**src/rtl/pipeline_pkg.sv**
```systemverilog
// pipeline_pkg: shared pipeline-control types and constants
package pipeline_pkg;
  typedef enum logic [1:0] {
    ST_RUN      = 2'd0,
    ST_MEM_WAIT = 2'd1,
    ST_ERROR    = 2'd2
  } state_t;
  localparam logic [31:0] NOP_INSN = 32'h00000013;
endpackage

```
**src/rtl/hazard_stall_controller_sat_counter.sv**
```systemverilog
// sat_counter: up-counter that sticks at all-ones, with sync clear
module sat_counter #(
  parameter int W = 32
) (
  input  logic         clk,
  input  logic         reset,
  input  logic         inc,
  input  logic         clear,
  output logic [W-1:0] count
);
  always_ff @(posedge clk or posedge reset)
    if (reset) count <= '0;
    else if (clear) count <= '0;
    else if (inc && count != '1) count <= count + 1'b1;
endmodule

```
**src/rtl/hazard_stall_controller.sv**
```systemverilog
// hazard_stall_controller: load-use stall, branch flush and memory-wait freeze sequencing
module hazard_stall_controller
  import pipeline_pkg::*;
#(
  parameter int MEM_TIMEOUT = 64,
  parameter int CNT_W       = 32
) (
  input  logic             clk,
  input  logic             reset,
  input  logic [4:0]       id_rs1,
  input  logic [4:0]       id_rs2,
  input  logic             id_uses_rs2,
  input  logic             id_ex_mem_read,
  input  logic [4:0]       id_ex_rd,
  input  logic             branch_taken,
  input  logic             mem_req,
  input  logic             mem_ready,
  output logic             pc_write,
  output logic             if_id_write,
  output logic             if_id_flush,
  output logic             id_ex_bubble,
  output logic             ex_mem_write,
  output logic             mem_wb_bubble,
  output logic             mem_error,
  output logic [CNT_W-1:0] stall_cycles,
  output logic [CNT_W-1:0] flush_count
);
  localparam int TW = $clog2(MEM_TIMEOUT) + 1;
  localparam logic [TW-1:0] LIMIT = TW'(MEM_TIMEOUT - 1);
  state_t state, state_nx;
  logic [TW-1:0] tcnt, tcnt_nx;
  logic err_nx, freeze, load_use, act, fz, br, lu;
  assign load_use = id_ex_mem_read && id_ex_rd != 5'd0 &&
                    (id_ex_rd == id_rs1 || (id_uses_rs2 && id_ex_rd == id_rs2));
  always_ff @(posedge clk or posedge reset)
    if (reset) begin
      state     <= ST_RUN;
      tcnt      <= '0;
      mem_error <= 1'b0;
    end else begin
      state     <= state_nx;
      tcnt      <= tcnt_nx;
      mem_error <= mem_error | err_nx;
    end
  always_comb begin
    state_nx = state;
    tcnt_nx  = tcnt;
    err_nx   = 1'b0;
    freeze   = 1'b0;
    if (state == ST_RUN) begin
      if (mem_req && !mem_ready) begin
        freeze   = 1'b1;
        state_nx = ST_MEM_WAIT;
        tcnt_nx  = TW'(1);
      end
    end else if (state == ST_MEM_WAIT) begin
      if (mem_ready) begin
        state_nx = ST_RUN;
        tcnt_nx  = '0;
      end else begin
        freeze  = 1'b1;
        tcnt_nx = tcnt + 1'b1;
        if (tcnt_nx >= LIMIT) begin
          err_nx   = 1'b1;
          state_nx = ST_ERROR;
        end
      end
    end else begin
      freeze = 1'b1;
    end
  end
  // reset forces the enables high immediately, independent of state and inputs
  assign fz            = !reset && freeze;
  assign act           = !reset && !freeze;
  assign br            = act && branch_taken;
  assign lu            = act && !branch_taken && load_use;
  assign pc_write      = !fz && !lu;
  assign if_id_write   = !fz && !lu;
  assign if_id_flush   = br;
  assign id_ex_bubble  = br || lu;
  assign ex_mem_write  = !fz;
  assign mem_wb_bubble = fz;
  sat_counter #(.W(CNT_W)) u_stall (
    .clk(clk), .reset(reset), .inc(!pc_write), .clear(1'b0), .count(stall_cycles)
  );
  sat_counter #(.W(CNT_W)) u_flush (
    .clk(clk), .reset(reset), .inc(br), .clear(1'b0), .count(flush_count)
  );
endmodule

```
**config.mk**
```make
export PLATFORM = ihp-sg13g2
export DESIGN_NAME = hazard_stall_controller
export DESIGN_NICKNAME = d
export VERILOG_FILES = /design/src/rtl/pipeline_pkg.sv /design/src/rtl/hazard_stall_controller_sat_counter.sv /design/src/rtl/hazard_stall_controller.sv
export SDC_FILE = /design/constraint.sdc
export NUM_CORES = 1
export LEC_CHECK = 0
export BUFFER_PORTS_ARGS = -buffer_cell sg13g2_buf_4
export CORE_MARGIN = 24
export CORE_UTILIZATION = 42
export CTS_CLUSTER_SIZE = 5
export DETAILED_ROUTE_END_ITERATION = 12
export PLACE_DENSITY = 0.66
export SYNTH_ARGS = -nofsm -noshare
export SYNTH_HDL_FRONTEND = slang
export SYNTH_HIERARCHICAL = 1
export SYNTH_SLANG_ARGS = --single-unit
```
**constraint.sdc**
```tcl
create_clock -name clk -period 2.4 [get_ports clk]
set_clock_uncertainty 0.1 [all_clocks]
set_input_delay 0.48 -clock clk [delete_from_list [all_inputs] [get_ports clk]]
set_output_delay 0.48 -clock clk [all_outputs]
set_load 0.01 [all_outputs]
```
**ihp-sg13g2_excerpts/config.mk**
```make
# Some lines of ihp-sg13g2/config.mk
# A value set with ?= is a default, which the design's own settings replace.
export DONT_USE_CELLS += \
sg13g2_lgcp_1 \
sg13g2_sighold \
sg13g2_slgcp_1 \
sg13g2_dfrbp_2
export MIN_ROUTING_LAYER    ?= Metal2
export MAX_ROUTING_LAYER    ?= Metal5
```
**ihp-sg13g2_excerpts/tech.lef**
```lef
# Some lines of ihp-sg13g2/lef/sg13g2_tech.lef
LAYER Metal2
  TYPE ROUTING ;
  DIRECTION VERTICAL ;
  PITCH 0.48 ;
  WIDTH 0.20 ;
END Metal2
LAYER Metal3
  TYPE ROUTING ;
  DIRECTION HORIZONTAL ;
  PITCH 0.42 ;
  WIDTH 0.20 ;
END Metal3
LAYER Metal4
  TYPE ROUTING ;
  DIRECTION VERTICAL ;
  PITCH 0.48 ;
  WIDTH 0.20 ;
END Metal4
LAYER Metal5
  TYPE ROUTING ;
  DIRECTION HORIZONTAL ;
  PITCH 0.42 ;
  WIDTH 0.20 ;
END Metal5
# Some lines of ihp-sg13g2/lef/sg13g2_stdcell.lef
SITE CoreSite
  CLASS CORE ;
  SIZE 0.48 BY 3.78 ;
END CoreSite
```
**ihp-sg13g2_excerpts/setRC.tcl**
```tcl
# Some lines of ihp-sg13g2/setRC.tcl
# kohm/um and pF/um, for estimates until the routed wires are extracted.
set_layer_rc -layer Metal2 -resistance 2.53519E-03 -capacitance 1.69121E-04
set_layer_rc -layer Metal3 -resistance 1.54329E-03 -capacitance 1.82832E-04
set_layer_rc -layer Metal4 -resistance 6.31424E-04 -capacitance 1.66454E-04
set_layer_rc -layer Metal5 -resistance 6.84051E-04 -capacitance 8.57431E-05
set_wire_rc -signal -resistance 2.07259E-03 -capacitance 1.73072E-04
set_wire_rc -clock -resistance 2.48603E-03 -capacitance 1.44812E-04
```
**ihp-sg13g2_excerpts/cells.lib**
```liberty
/* Parts of the Liberty data used for synthesis and timing (excerpt, values as in the source).
   Cells: for some kinds of gate, the type with the most instances after synthesis of run 1. Some
   cells of the worst setup path after synthesis of run 1 are included. Some of that path's arcs
   have their delay table, with only the index points near the path's slews and loads. Of an arc's
   conditions, only those that set its delay on the path are kept. Other cells, attributes and
   tables are omitted. */
/* ihp-sg13g2/lib/sg13g2_stdcell_typ_1p20V_25C.lib */
library (sg13g2_stdcell_typ_1p20V_25C) {
  delay_model : table_lookup;
  capacitive_load_unit (1,pf);
  leakage_power_unit : "1pW";
  time_unit : "1ns";
  voltage_unit : "1V";
  input_threshold_pct_fall : 50;
  input_threshold_pct_rise : 50;
  nom_temperature : 25;
  nom_voltage : 1.2;
  output_threshold_pct_fall : 50;
  output_threshold_pct_rise : 50;
  slew_lower_threshold_pct_fall : 20;
  slew_lower_threshold_pct_rise : 20;
  slew_upper_threshold_pct_fall : 80;
  slew_upper_threshold_pct_rise : 80;
  operating_conditions (sg13g2_stdcell_typ_1p20V_25C) {
    process : 1;
    temperature : 25;
    voltage : 1.2;
  }
  lu_table_template (TIMING_DELAY_7x7ds1) {
    variable_1 : input_net_transition;
    variable_2 : total_output_net_capacitance;
  }
  cell (sg13g2_a21o_1) {
    area : 12.7008;
    pin (X) {
      direction : "output";
      function : "((A1*A2)+B1)";
      timing () {
        related_pin : "A2";
        timing_sense : positive_unate;
        timing_type : combinational;
        when : "!B1";
        cell_rise (TIMING_DELAY_7x7ds1) {
          index_1 ("0.0186, 0.0966, 0.174");
          index_2 ("0.001, 0.0234");
          values ( \
            "0.0846909, 0.155278", \
            "0.117911, 0.188922", \
            "0.142171, 0.214277" \
          );
        }
      }
    }
    pin (A1) {
      direction : "input";
      capacitance : 0.00271758;
    }
    pin (A2) {
      direction : "input";
      capacitance : 0.00280734;
    }
    pin (B1) {
      direction : "input";
      capacitance : 0.00263163;
    }
  }
  cell (sg13g2_dfrbpq_1) {
    area : 48.9888;
    cell_leakage_power : 510.516;
    pin (Q) {
      direction : "output";
      function : "IQ";
    }
    pin (CLK) {
      direction : "input";
      capacitance : 0.00276968;
    }
    pin (D) {
      direction : "input";
      capacitance : 0.00141962;
    }
    pin (RESET_B) {
      direction : "input";
      capacitance : 0.00508666;
    }
    ff (IQ,IQN) {
      clear : "RESET_B'";
      clocked_on : "CLK";
      next_state : "D";
    }
  }
  cell (sg13g2_mux2_1) {
    area : 18.144;
    pin (X) {
      direction : "output";
      function : "(!S*A0)+(S*A1)";
      timing () {
        related_pin : "S";
        timing_sense : negative_unate;
        timing_type : combinational;
        when : "(A0 * !A1)";
        cell_fall (TIMING_DELAY_7x7ds1) {
          index_1 ("0.0186, 0.0966, 0.174, 0.3294");
          index_2 ("0.001, 0.0234, 0.039");
          values ( \
            "0.138607, 0.204684, 0.240811", \
            "0.171992, 0.237997, 0.274246", \
            "0.193266, 0.259153, 0.295551", \
            "0.223782, 0.289763, 0.326061" \
          );
        }
      }
    }
    pin (A0) {
      direction : "input";
      capacitance : 0.00278055;
    }
    pin (A1) {
      direction : "input";
      capacitance : 0.00288461;
    }
    pin (S) {
      direction : "input";
      capacitance : 0.00505031;
    }
  }
  cell (sg13g2_nand4_1) {
    area : 10.8864;
    pin (Y) {
      direction : "output";
      function : "!(A*B*C*D)";
      timing () {
        related_pin : "D";
        timing_sense : negative_unate;
        timing_type : combinational;
        cell_fall (TIMING_DELAY_7x7ds1) {
          index_1 ("0.0186, 0.0966, 0.174, 0.3294");
          index_2 ("0.001, 0.0234");
          values ( \
            "0.0829563, 0.26089", \
            "0.108794, 0.289985", \
            "0.1265, 0.313436", \
            "0.15249, 0.354015" \
          );
        }
      }
    }
    pin (A) {
      direction : "input";
      capacitance : 0.00287103;
    }
    pin (B) {
      direction : "input";
      capacitance : 0.00301034;
    }
    pin (C) {
      direction : "input";
      capacitance : 0.00302907;
    }
    pin (D) {
      direction : "input";
      capacitance : 0.00299934;
    }
  }
  cell (sg13g2_nor2_1) {
    area : 7.2576;
    cell_leakage_power : 82.9235;
    pin (Y) {
      direction : "output";
      function : "!(A+B)";
    }
    pin (A) {
      direction : "input";
      capacitance : 0.00304068;
    }
    pin (B) {
      direction : "input";
      capacitance : 0.00291906;
    }
  }
  cell (sg13g2_nor3_1) {
    area : 9.072;
    pin (Y) {
      direction : "output";
      function : "!(A+B+C)";
      timing () {
        related_pin : "C";
        timing_sense : negative_unate;
        timing_type : combinational;
        cell_rise (TIMING_DELAY_7x7ds1) {
          index_1 ("0.174, 0.3294, 0.6408");
          index_2 ("0.001, 0.0234");
          values ( \
            "0.0963977, 0.315647", \
            "0.11943, 0.375461", \
            "0.152682, 0.473243" \
          );
        }
      }
    }
    pin (A) {
      direction : "input";
      capacitance : 0.00301098;
    }
    pin (B) {
      direction : "input";
      capacitance : 0.00302226;
    }
    pin (C) {
      direction : "input";
      capacitance : 0.00289876;
    }
  }
  cell (sg13g2_o21ai_1) {
    area : 9.072;
    cell_leakage_power : 126.64;
    pin (Y) {
      direction : "output";
      function : "!((A1+A2)*B1)";
    }
    pin (A1) {
      direction : "input";
      capacitance : 0.00337155;
    }
    pin (A2) {
      direction : "input";
      capacitance : 0.0033406;
    }
    pin (B1) {
      direction : "input";
      capacitance : 0.00320963;
    }
  }
  cell (sg13g2_xor2_1) {
    area : 14.5152;
    pin (X) {
      direction : "output";
      function : "(A^B)";
      timing () {
        related_pin : "A";
        timing_sense : positive_unate;
        timing_type : combinational;
        when : "!B";
        cell_fall (TIMING_DELAY_7x7ds1) {
          index_1 ("0.0186, 0.0966");
          index_2 ("0.001, 0.0234");
          values ( \
            "0.0876569, 0.14919", \
            "0.116582, 0.179129" \
          );
        }
      }
    }
    pin (A) {
      direction : "input";
      capacitance : 0.00574527;
    }
    pin (B) {
      direction : "input";
      capacitance : 0.00513561;
    }
  }
}
```
# Use of the excerpt's cells after synthesis of run 1
# lib_cell n total_area_um2
set synth_cells_by_type {}
lappend synth_cells_by_type {dfrbpq_1 74 3625.2}
lappend synth_cells_by_type {o21ai_1 47 426.4}
lappend synth_cells_by_type {nor2_1 42 304.8}
lappend synth_cells_by_type {nor3_1 28 254.0}
lappend synth_cells_by_type {nand4_1 23 250.4}
lappend synth_cells_by_type {mux2_1 9 163.3}
lappend synth_cells_by_type {xor2_1 9 130.6}
lappend synth_cells_by_type {a21o_1 7 88.9}
lappend synth_cells_by_type {{other types (28)} 263 2647.2}
lappend synth_cells_by_type {{all cells} 502 7890.8}

# Worst setup path after synthesis of run 1, arc by arc
# No wires, ideal clock.
dict set report synth_launch {
  kind {in2reg}
  input_arrival_ns 0.4800
}
# lib_cell arc edge_in_out input_transition_ns load_cap_pF arc_delay_ns out_arrival_ns
set synth_path_arcs {}
lappend synth_path_arcs {xor2_1 A->X fall->fall 0.0000 0.0058 0.0940 0.5740}
lappend synth_path_arcs {nor4_2 A->Y fall->rise 0.0523 0.0032 0.1353 0.7092}
lappend synth_path_arcs {a22oi_1 B1->Y rise->fall 0.0921 0.0060 0.0869 0.7962}
lappend synth_path_arcs {nor2_1 A->Y fall->rise 0.0702 0.0060 0.0876 0.8838}
lappend synth_path_arcs {a21o_1 A2->X rise->rise 0.0726 0.0154 0.1533 1.0371}
lappend synth_path_arcs {nand4_1 D->Y rise->fall 0.0762 0.0084 0.1618 1.1989}
lappend synth_path_arcs {buf_8 A->X fall->fall 0.1383 0.0290 0.1237 1.3226}
lappend synth_path_arcs {nor4_2 B->Y fall->rise 0.0308 0.0309 0.2902 1.6128}
lappend synth_path_arcs {nand4_1 D->Y rise->fall 0.3288 0.0193 0.3167 1.9294}
lappend synth_path_arcs {nor3_1 C->Y fall->rise 0.2570 0.0051 0.1524 2.0818}
lappend synth_path_arcs {mux2_1 S->X rise->fall 0.1373 0.0014 0.1844 2.2663}
dict set report synth_capture {
  arrival_ns 2.2663
  required_time_ns 2.1782
  slack_ns -0.0880
}

==> metrics.md, run 1 <==
| Metric | Value |
|---|---|
| Status | finished, violations left |
| Failing checks | max-fanout violations |
| Pwr dens | 294 mW/mm^2 |
| Drt first pass iters | 4 |
| Post-DRT Antenna Nets | 0 |
| IO Port Bufs | roughly 90 |
| # DRC | 0 |
| Routability congestion estimate | 0.546 |
| Critical path class | input pin to register |
| Vias | 4,050 |
| CTS Buf Count | 17 |
| Critical path buffer and inverter count | 2 |
| Worst path top cell family by delay | simple AND/OR/NAND/NOR gates |
| Initial Utilization | 43.6% |
| # Post-CTS Setup Buffers | 0 |
| Critical Path, Cell by Cell | buf_4, xor2_1, nor4_2, a22oi_1, nor2_1, a21o_1, nand4_1, nor4_2, buf_1, nand4_1, o21ai_1, a21oi_1 |
| Rows | 35 |
| Top cell type's share of synthesized area | a little under half |
| Main combinational cell family by area after synthesis | simple AND/OR/NAND/NOR gates |
| WP data required | between 2 and 3 ns |
| Sink Count | 74 |
| Layout cell share with drive strength beyond 1 | between 20% and 30% |
| CTS root buf | buf_4 |
| Total track usage | a little under 7% |
| Largest area contributor in the netlist | dfrbpq_1 |
| Max Buffers Root-to-Sink | 2 |
| Worst min path class | register to register |
| Yosys warns | 5 |
| XOR/XNOR share of the synthesized area | 2.94% |
| Placement Cell Area | 0.00934 mm^2 |
| Tap Cells | 0 |
| Min cycle time layout | 2.07 ns |
| Seq/Total Area, Yosys | 45.9% |
| Placed Instances | 617 |
| Synthesized cell area | 0.00789 mm^2 |
| RSZ-0062 raised after global routing | false |
| Layout area overhead | 23.7% |
| Mapped Cells | about 500 |
| Simple-Gate Fraction of Synth Area | 32.6% |
| Max-fanout violation count | 1 |
| Most frequent cells in the layout | 93 x buf_4, 74 x dfrbpq_1, 47 x o21ai_1 |
| Setup tns final | 0 ns |
| DIE WIDTH | 185 um |
| Num ports | 93 |
| Setup crit start kind | input pin |
| Diodes inserted | 0 |
| Critical path data arrival time | around 2.2 ns |
| Number of distinct library cells after synthesis | 36 |
| Synth Area per Inst | 15.7 um^2 |
| Global route overflow | 0 |
| FF+latch count, synth | 74 |
| Drt total wl | ~17,000 um |
| Wire per inst | 26.4 um |
| Via density | between 6 and 7 |
| Post-DP HPWL | 13,000 um |
| Initial antenna violation count | 0 |
| Final setup vio count | 0 |
| Ranking of synthesized cells by area | dfrbpq_1 46%, o21ai_1 5.4%, a21oi_1 4.5% |
| CP max-delay cell | nand4_1 |
| Number of global-route vias before repair | 4,031 |
| H-tree level count | 4 |
| Nets | 658 |
| Core area | 0.0181 mm^2 |
| Post-synthesis compound-gate area fraction | 11.5% |
| Leak | 580 nW |
| Relative slew slack | 82.1% |
| CTS Hold Bufs | 0 |
| Max Fclk | 0.483 GHz |
| Crit-path max FO | 7 |
| Final period util | 86.3% |
| Final setup margin | 0.328 ns |
| Fin. max-slew vios | 0 |
| CTS tree | built |
| Die height | roughly 190 um |
| Final Hold Fails | 0 |
| Post-synthesis mux area share | 2.07% |
| Finished Cell Area | 0.00976 mm^2 |
| PostCTS Resize Cnt | 0 |
| Initial DRC count | between 200 and 250 |
| Critical Path End Type | register |
| Dpl ws | -0.00639 ns |
| Max-capacitance violation count | 0 |
| Die Area | 0.0343 mm^2 |
| Measured slew at the worst slew-check pin | 0.448 ns |
| Clock latency on the worst-skew pair | 0.33 ns |
| Max IR drop VDD | 9.23 mV |
| Fin cells | 640 |
| Power after layout | roughly 2.9 mW |
| CTS clk-pin slew, worst paths | 0.03 ns |
| Worst path max stage delay | 0.22 ns |
| Commonest non-fill, non-tap cell in the layout | buf_4 |
| Pin count of the biggest net entering global routing | 20 |
| First-pass GRT wire length | ~27,000 um |
==> registers in the layout, summed over array words and instances (netlist names) <==
register,flops
u_stall/count,32
tcnt,7
u_flush/count,32
state,2
mem_error,1
==> final cells by class <==
type | instances | area, um^2
Multi-Input combinational cell | 375 | 3880
Clock inverter | 6 | 32.7
Clock buffer | 17 | 392
Sequential cell | 74 | 3630
Inverter | 33 | 180
Fill cell | 1001 | 8340
Timing Repair Buffer | 123 | 1560
Tie cell | 12 | 87.1
==> kinds of logic (layout without fill, tap and decap cells) <==
group	after synthesis	in the layout
simple gates	254	254
compound gates	96	96
flops	74	74
buf+inv	52	179
xor+xnor	16	16
mux	9	9
other cells	1	12
==> path summary, 6_finish.rpt <==
kind / cells after the start / to / slack, ns / start
hold / removal: 1 / mem_error / 0.19 / mem_error
min in group asynchronous: 2 / u_stall/count[0] / 0.39 / reset
max in group asynchronous: 4 / u_stall/count[12] / 1.25 / reset
hold reg to reg: 1 / mem_error / 0.19 / mem_error
setup reg to reg: 10 / u_stall/count[28] / 0.35 / state[0]
setup / recovery: 12 / u_stall/count[28] / 0.33 / id_ex_rd[4]
==> layer usage <==
metal,vias up,routed length (um),GRT usage (%)
Metal5,-,0,0
Metal4,0,308,0
Metal3,78,7090,10.1
Metal2,1857,9480,18.0
Metal1,2115,-,-
==> power breakdown <==
| part | internal [mW] | switching, mW |
|---|---|---|
| Combinational | 0.103 | 0.130 |
| Clock | 0.509 | 0.352 |
| Sequential | 1.73 | 0.0438 |
| Total | 2.34 | 0.525 |
==> synth_stat cells (all sizes together) <==
cell type	instances
or3	20
nand4	23
mux2	9
inv	33
a221oi	2
nand3b	4
xor2	9
dlygate4sd1	4
nand3	27
nor3	28
and2	8
and4	9
nand2	31
or2	6
and3	6
dfrbpq	74
or4	15
a21o	7
a22oi	1
nand2b	5
buf	15
o21ai	47
nor2b	18
tielo	1
nor4	12
a21oi	39
nor2	42
xnor2	7
==> worst reg2reg max path, stage by stage (launching register included) <==
cell and delay, ns:
dfrbpq_1 0.24, nor2_1 0.07, o21ai_1 0.19, and2_1 0.18, a21o_1 0.12, nand4_1 0.21, nor4_2 0.20, buf_1 0.18
nand4_1 0.22, o21ai_1 0.14, a21oi_1 0.08
==> per-stage QoR <==
stage                     hold WS [ns]  util [%]
after floorplan                  0.191         -
after detailed placement         0.179      51.6
after global routing             0.197      53.9
after global placement           0.176      51.6
final                            0.186      53.9
after CTS                        0.190      53.9
(Power assumes the default switching activity.)
==> inputs of run 2 (changes only) <==
Settings changed: CORE_MARGIN 24 to 35.
==> run 2 against run 1 <==
  * Final cell count unchanged
  * Core utilization unchanged
  * Via count rose by 0.64%
  * Die area grew 25%
  * Total power fell by 0.21%
  * Largest power group unchanged
  * Clock power fell by 0.9%
  * Critical path type unchanged
  * Setup slack got worse by 0.083 ns
  * Largest cell class unchanged
  * The run still ends with max-fanout violations unresolved
==> metrics.md, run 2 (synthesis gave the netlist of run 1 again) <==
| Metric | Value |
|---|---|
| CTS tree | built |
| Max Fclk | 0.464 GHz |
| Leak | 577 nW |
| Max-fanout violation count | 1 |
| Placement Cell Area | 0.00934 mm^2 |
| Fin. max-slew vios | 0 |
| Worst min path class | register to register |
| Most frequent cells in the layout | 93 x buf_4, 74 x dfrbpq_1, 47 x o21ai_1 |
| Failing checks | max-fanout violations |
| Power share of the clock group | just under 30% |
| Die Area | 0.0429 mm^2 |
| Nets | approximately 660 |
| Core area | 0.0181 mm^2 |
| Tap Cells | 0 |
| CTS Hold Bufs | 0 |
| Pwr dens | a little under 300 mW/mm^2 |
| Num ports | 93 |
| Post-DRT Antenna Nets | 0 |
| CTS root buf | buf_4 |
| Routability congestion estimate | 0.527 |
| Pin count of the biggest net entering global routing | 20 |
| Global route overflow | 0 |
| Sink Count | 74 |
| Number of global-route vias before repair | between 4,000 and 5,000 |
| Final period util | 89.8% |
| CP startpoint | id_ex_rd[4] |
| Regs by FF count | u_flush/count: 32 flops, u_stall/count: 32 flops, tcnt: 7 flops |
| Max IR drop VDD | 6.15 mV |
| First-pass GRT wire length | 28,200 um |
| Critical path class | input pin to register |
| Reg2reg end | u_stall/count[30] |
| Wire per inst | ~28 um |
| # Post-CTS Setup Buffers | 0 |
| Final Hold Fails | 0 |
| Crit-path max FO | 8 |
| WP data required | 2.49 ns |
| Commonest non-fill, non-tap cell in the layout | buf_4 |
| # fillers | 1,015 |
| CTS clk-pin slew, worst paths | ~0.030 ns |
| Die height | 207 um |
| Clock latency on the worst-skew pair | 0.33 ns |
| Relative slew slack | 83.3% |
| R2r setup slk | 0.36 ns |
| Critical Path End Type | register |
| Critical path data arrival time | about 2.2 ns |
| Layout area overhead | 23.7% |
| Max-capacitance violation count | 0 |
| Final setup vio count | 0 |
| Max Buffers Root-to-Sink | 2 |
| Setup crit start kind | input pin |
| Sw frac | 18.1% |
| Status | finished, violations left |
| Min cycle time layout | 2.16 ns |
| Finished Cell Area | between 0.009 and 0.01 mm^2 |
| Drt total wl | 18,200 um |
| Layout cell share with drive strength beyond 1 | 20.3% |
| H-tree level count | 4 |
| Rows | 35 |
| R2R depth | 10 |
| Drt first pass iters | 4 |
| Measured slew at the worst slew-check pin | 0.419 ns |
| # DRC | 0 |
| Initial Utilization | between 40% and 50% |
| Switching power | around 0.52 mW |
| Int Pwr | 2.35 mW |
| DIE WIDTH | 207 um |
| Total track usage | under 10% |
| Vias | 4,076 |
| End of the critical path | u_stall/count[30] |
| IO Port Bufs | 92 |
| CTS Buf Count | 17 |
| Seq pwr share | between 60% and 70% |
| Via density | 6.37 |
| PostCTS Resize Cnt | 0 |
| Post-DP HPWL | 14,400 um |
| Initial DRC count | 235 |
| Initial antenna violation count | 0 |
| Logic gate share of total power | 8.2% |
| RSZ-0062 raised after global routing | false |
| Origin of the critical flop-to-flop path | state[0] |
| Fin util | 53.9% |
| Diodes inserted | 0 |
run 2: cell type report:
| class | instances | area (um^2) | share of cell area (%) |
|---|---|---|---|
| inverters | 33 | 180 | 1.84 |
| clock buffers | 17 | 392 | 4.01 |
| clock inverters | 6 | 32.7 | 0.335 |
| repair buffers | 123 | 1560 | 16.0 |
| flip-flops and latches | 74 | 3630 | 37.1 |
| tie cells | 12 | 87.1 | 0.892 |
| multi-input cells | 375 | 3880 | 39.8 |
run 2: worst max-delay path: stages:
cell and delay [ns]:
buf_4 0.06, xor2_1 0.11, nor4_2 0.14, a22oi_1 0.10, nor2_1 0.10, a21o_1 0.15
nand4_1 0.17, buf_1 0.19, nor4_1 0.23, and3_1 0.18, nand4_1 0.15, a221oi_1 0.17
run 2: power groups by stage:
| stage | Combinational (mW) | Clock, mW | Sequential (mW) |
|---|---|---|---|
| 2_1_floorplan | 0.129 | 0 | 1.78 |
| 3_3_place_gp | 0.231 | 0 | 1.79 |
| 3_5_place_dp | 0.233 | 0 | 1.79 |
| 4_1_cts | 0.236 | 0.877 | 1.77 |
| 5_1_grt | 0.265 | 0.936 | 1.78 |
| 6_report | 0.236 | 0.854 | 1.77 |
run 2: per-layer routing:
layer,part of all wire (%),GRT usage [%],routed length [um],vias to the layer above
Metal3,42,8.57,7600,75
Metal4,2.8,0,517,0
Metal1,-,-,-,2118
Metal2,55,15.1,10100,1883
Metal5,0,0,0,-
run 2: worst min-delay path by stage:
stage / from / to / slack [ns] / cells after the start
after floorplan: mem_error / mem_error / 0.19 / 1
after global placement: mem_error / mem_error / 0.18 / 1
after detailed placement: mem_error / mem_error / 0.18 / 1
after CTS: mem_error / mem_error / 0.19 / 1
after global routing: mem_error / mem_error / 0.21 / 1
final: mem_error / mem_error / 0.19 / 1
run 2: per-stage QoR:
| stage | worst slack (ns) | hold WS, ns | setup TNS, ns | instances | power [mW] |
|---|---|---|---|---|---|
| after floorplan | -0.0736 | 0.191 | -0.284 | 513 | 1.91 |
| after global placement | 0.0208 | 0.175 | 0 | 617 | 2.02 |
| after detailed placement | -0.0888 | 0.180 | -0.212 | 617 | 2.03 |
| after CTS | 0.283 | 0.190 | 0 | 640 | 2.89 |
| after global routing | 0.123 | 0.213 | 0 | 640 | 2.98 |
| final | 0.244 | 0.187 | 0 | 640 | 2.86 |
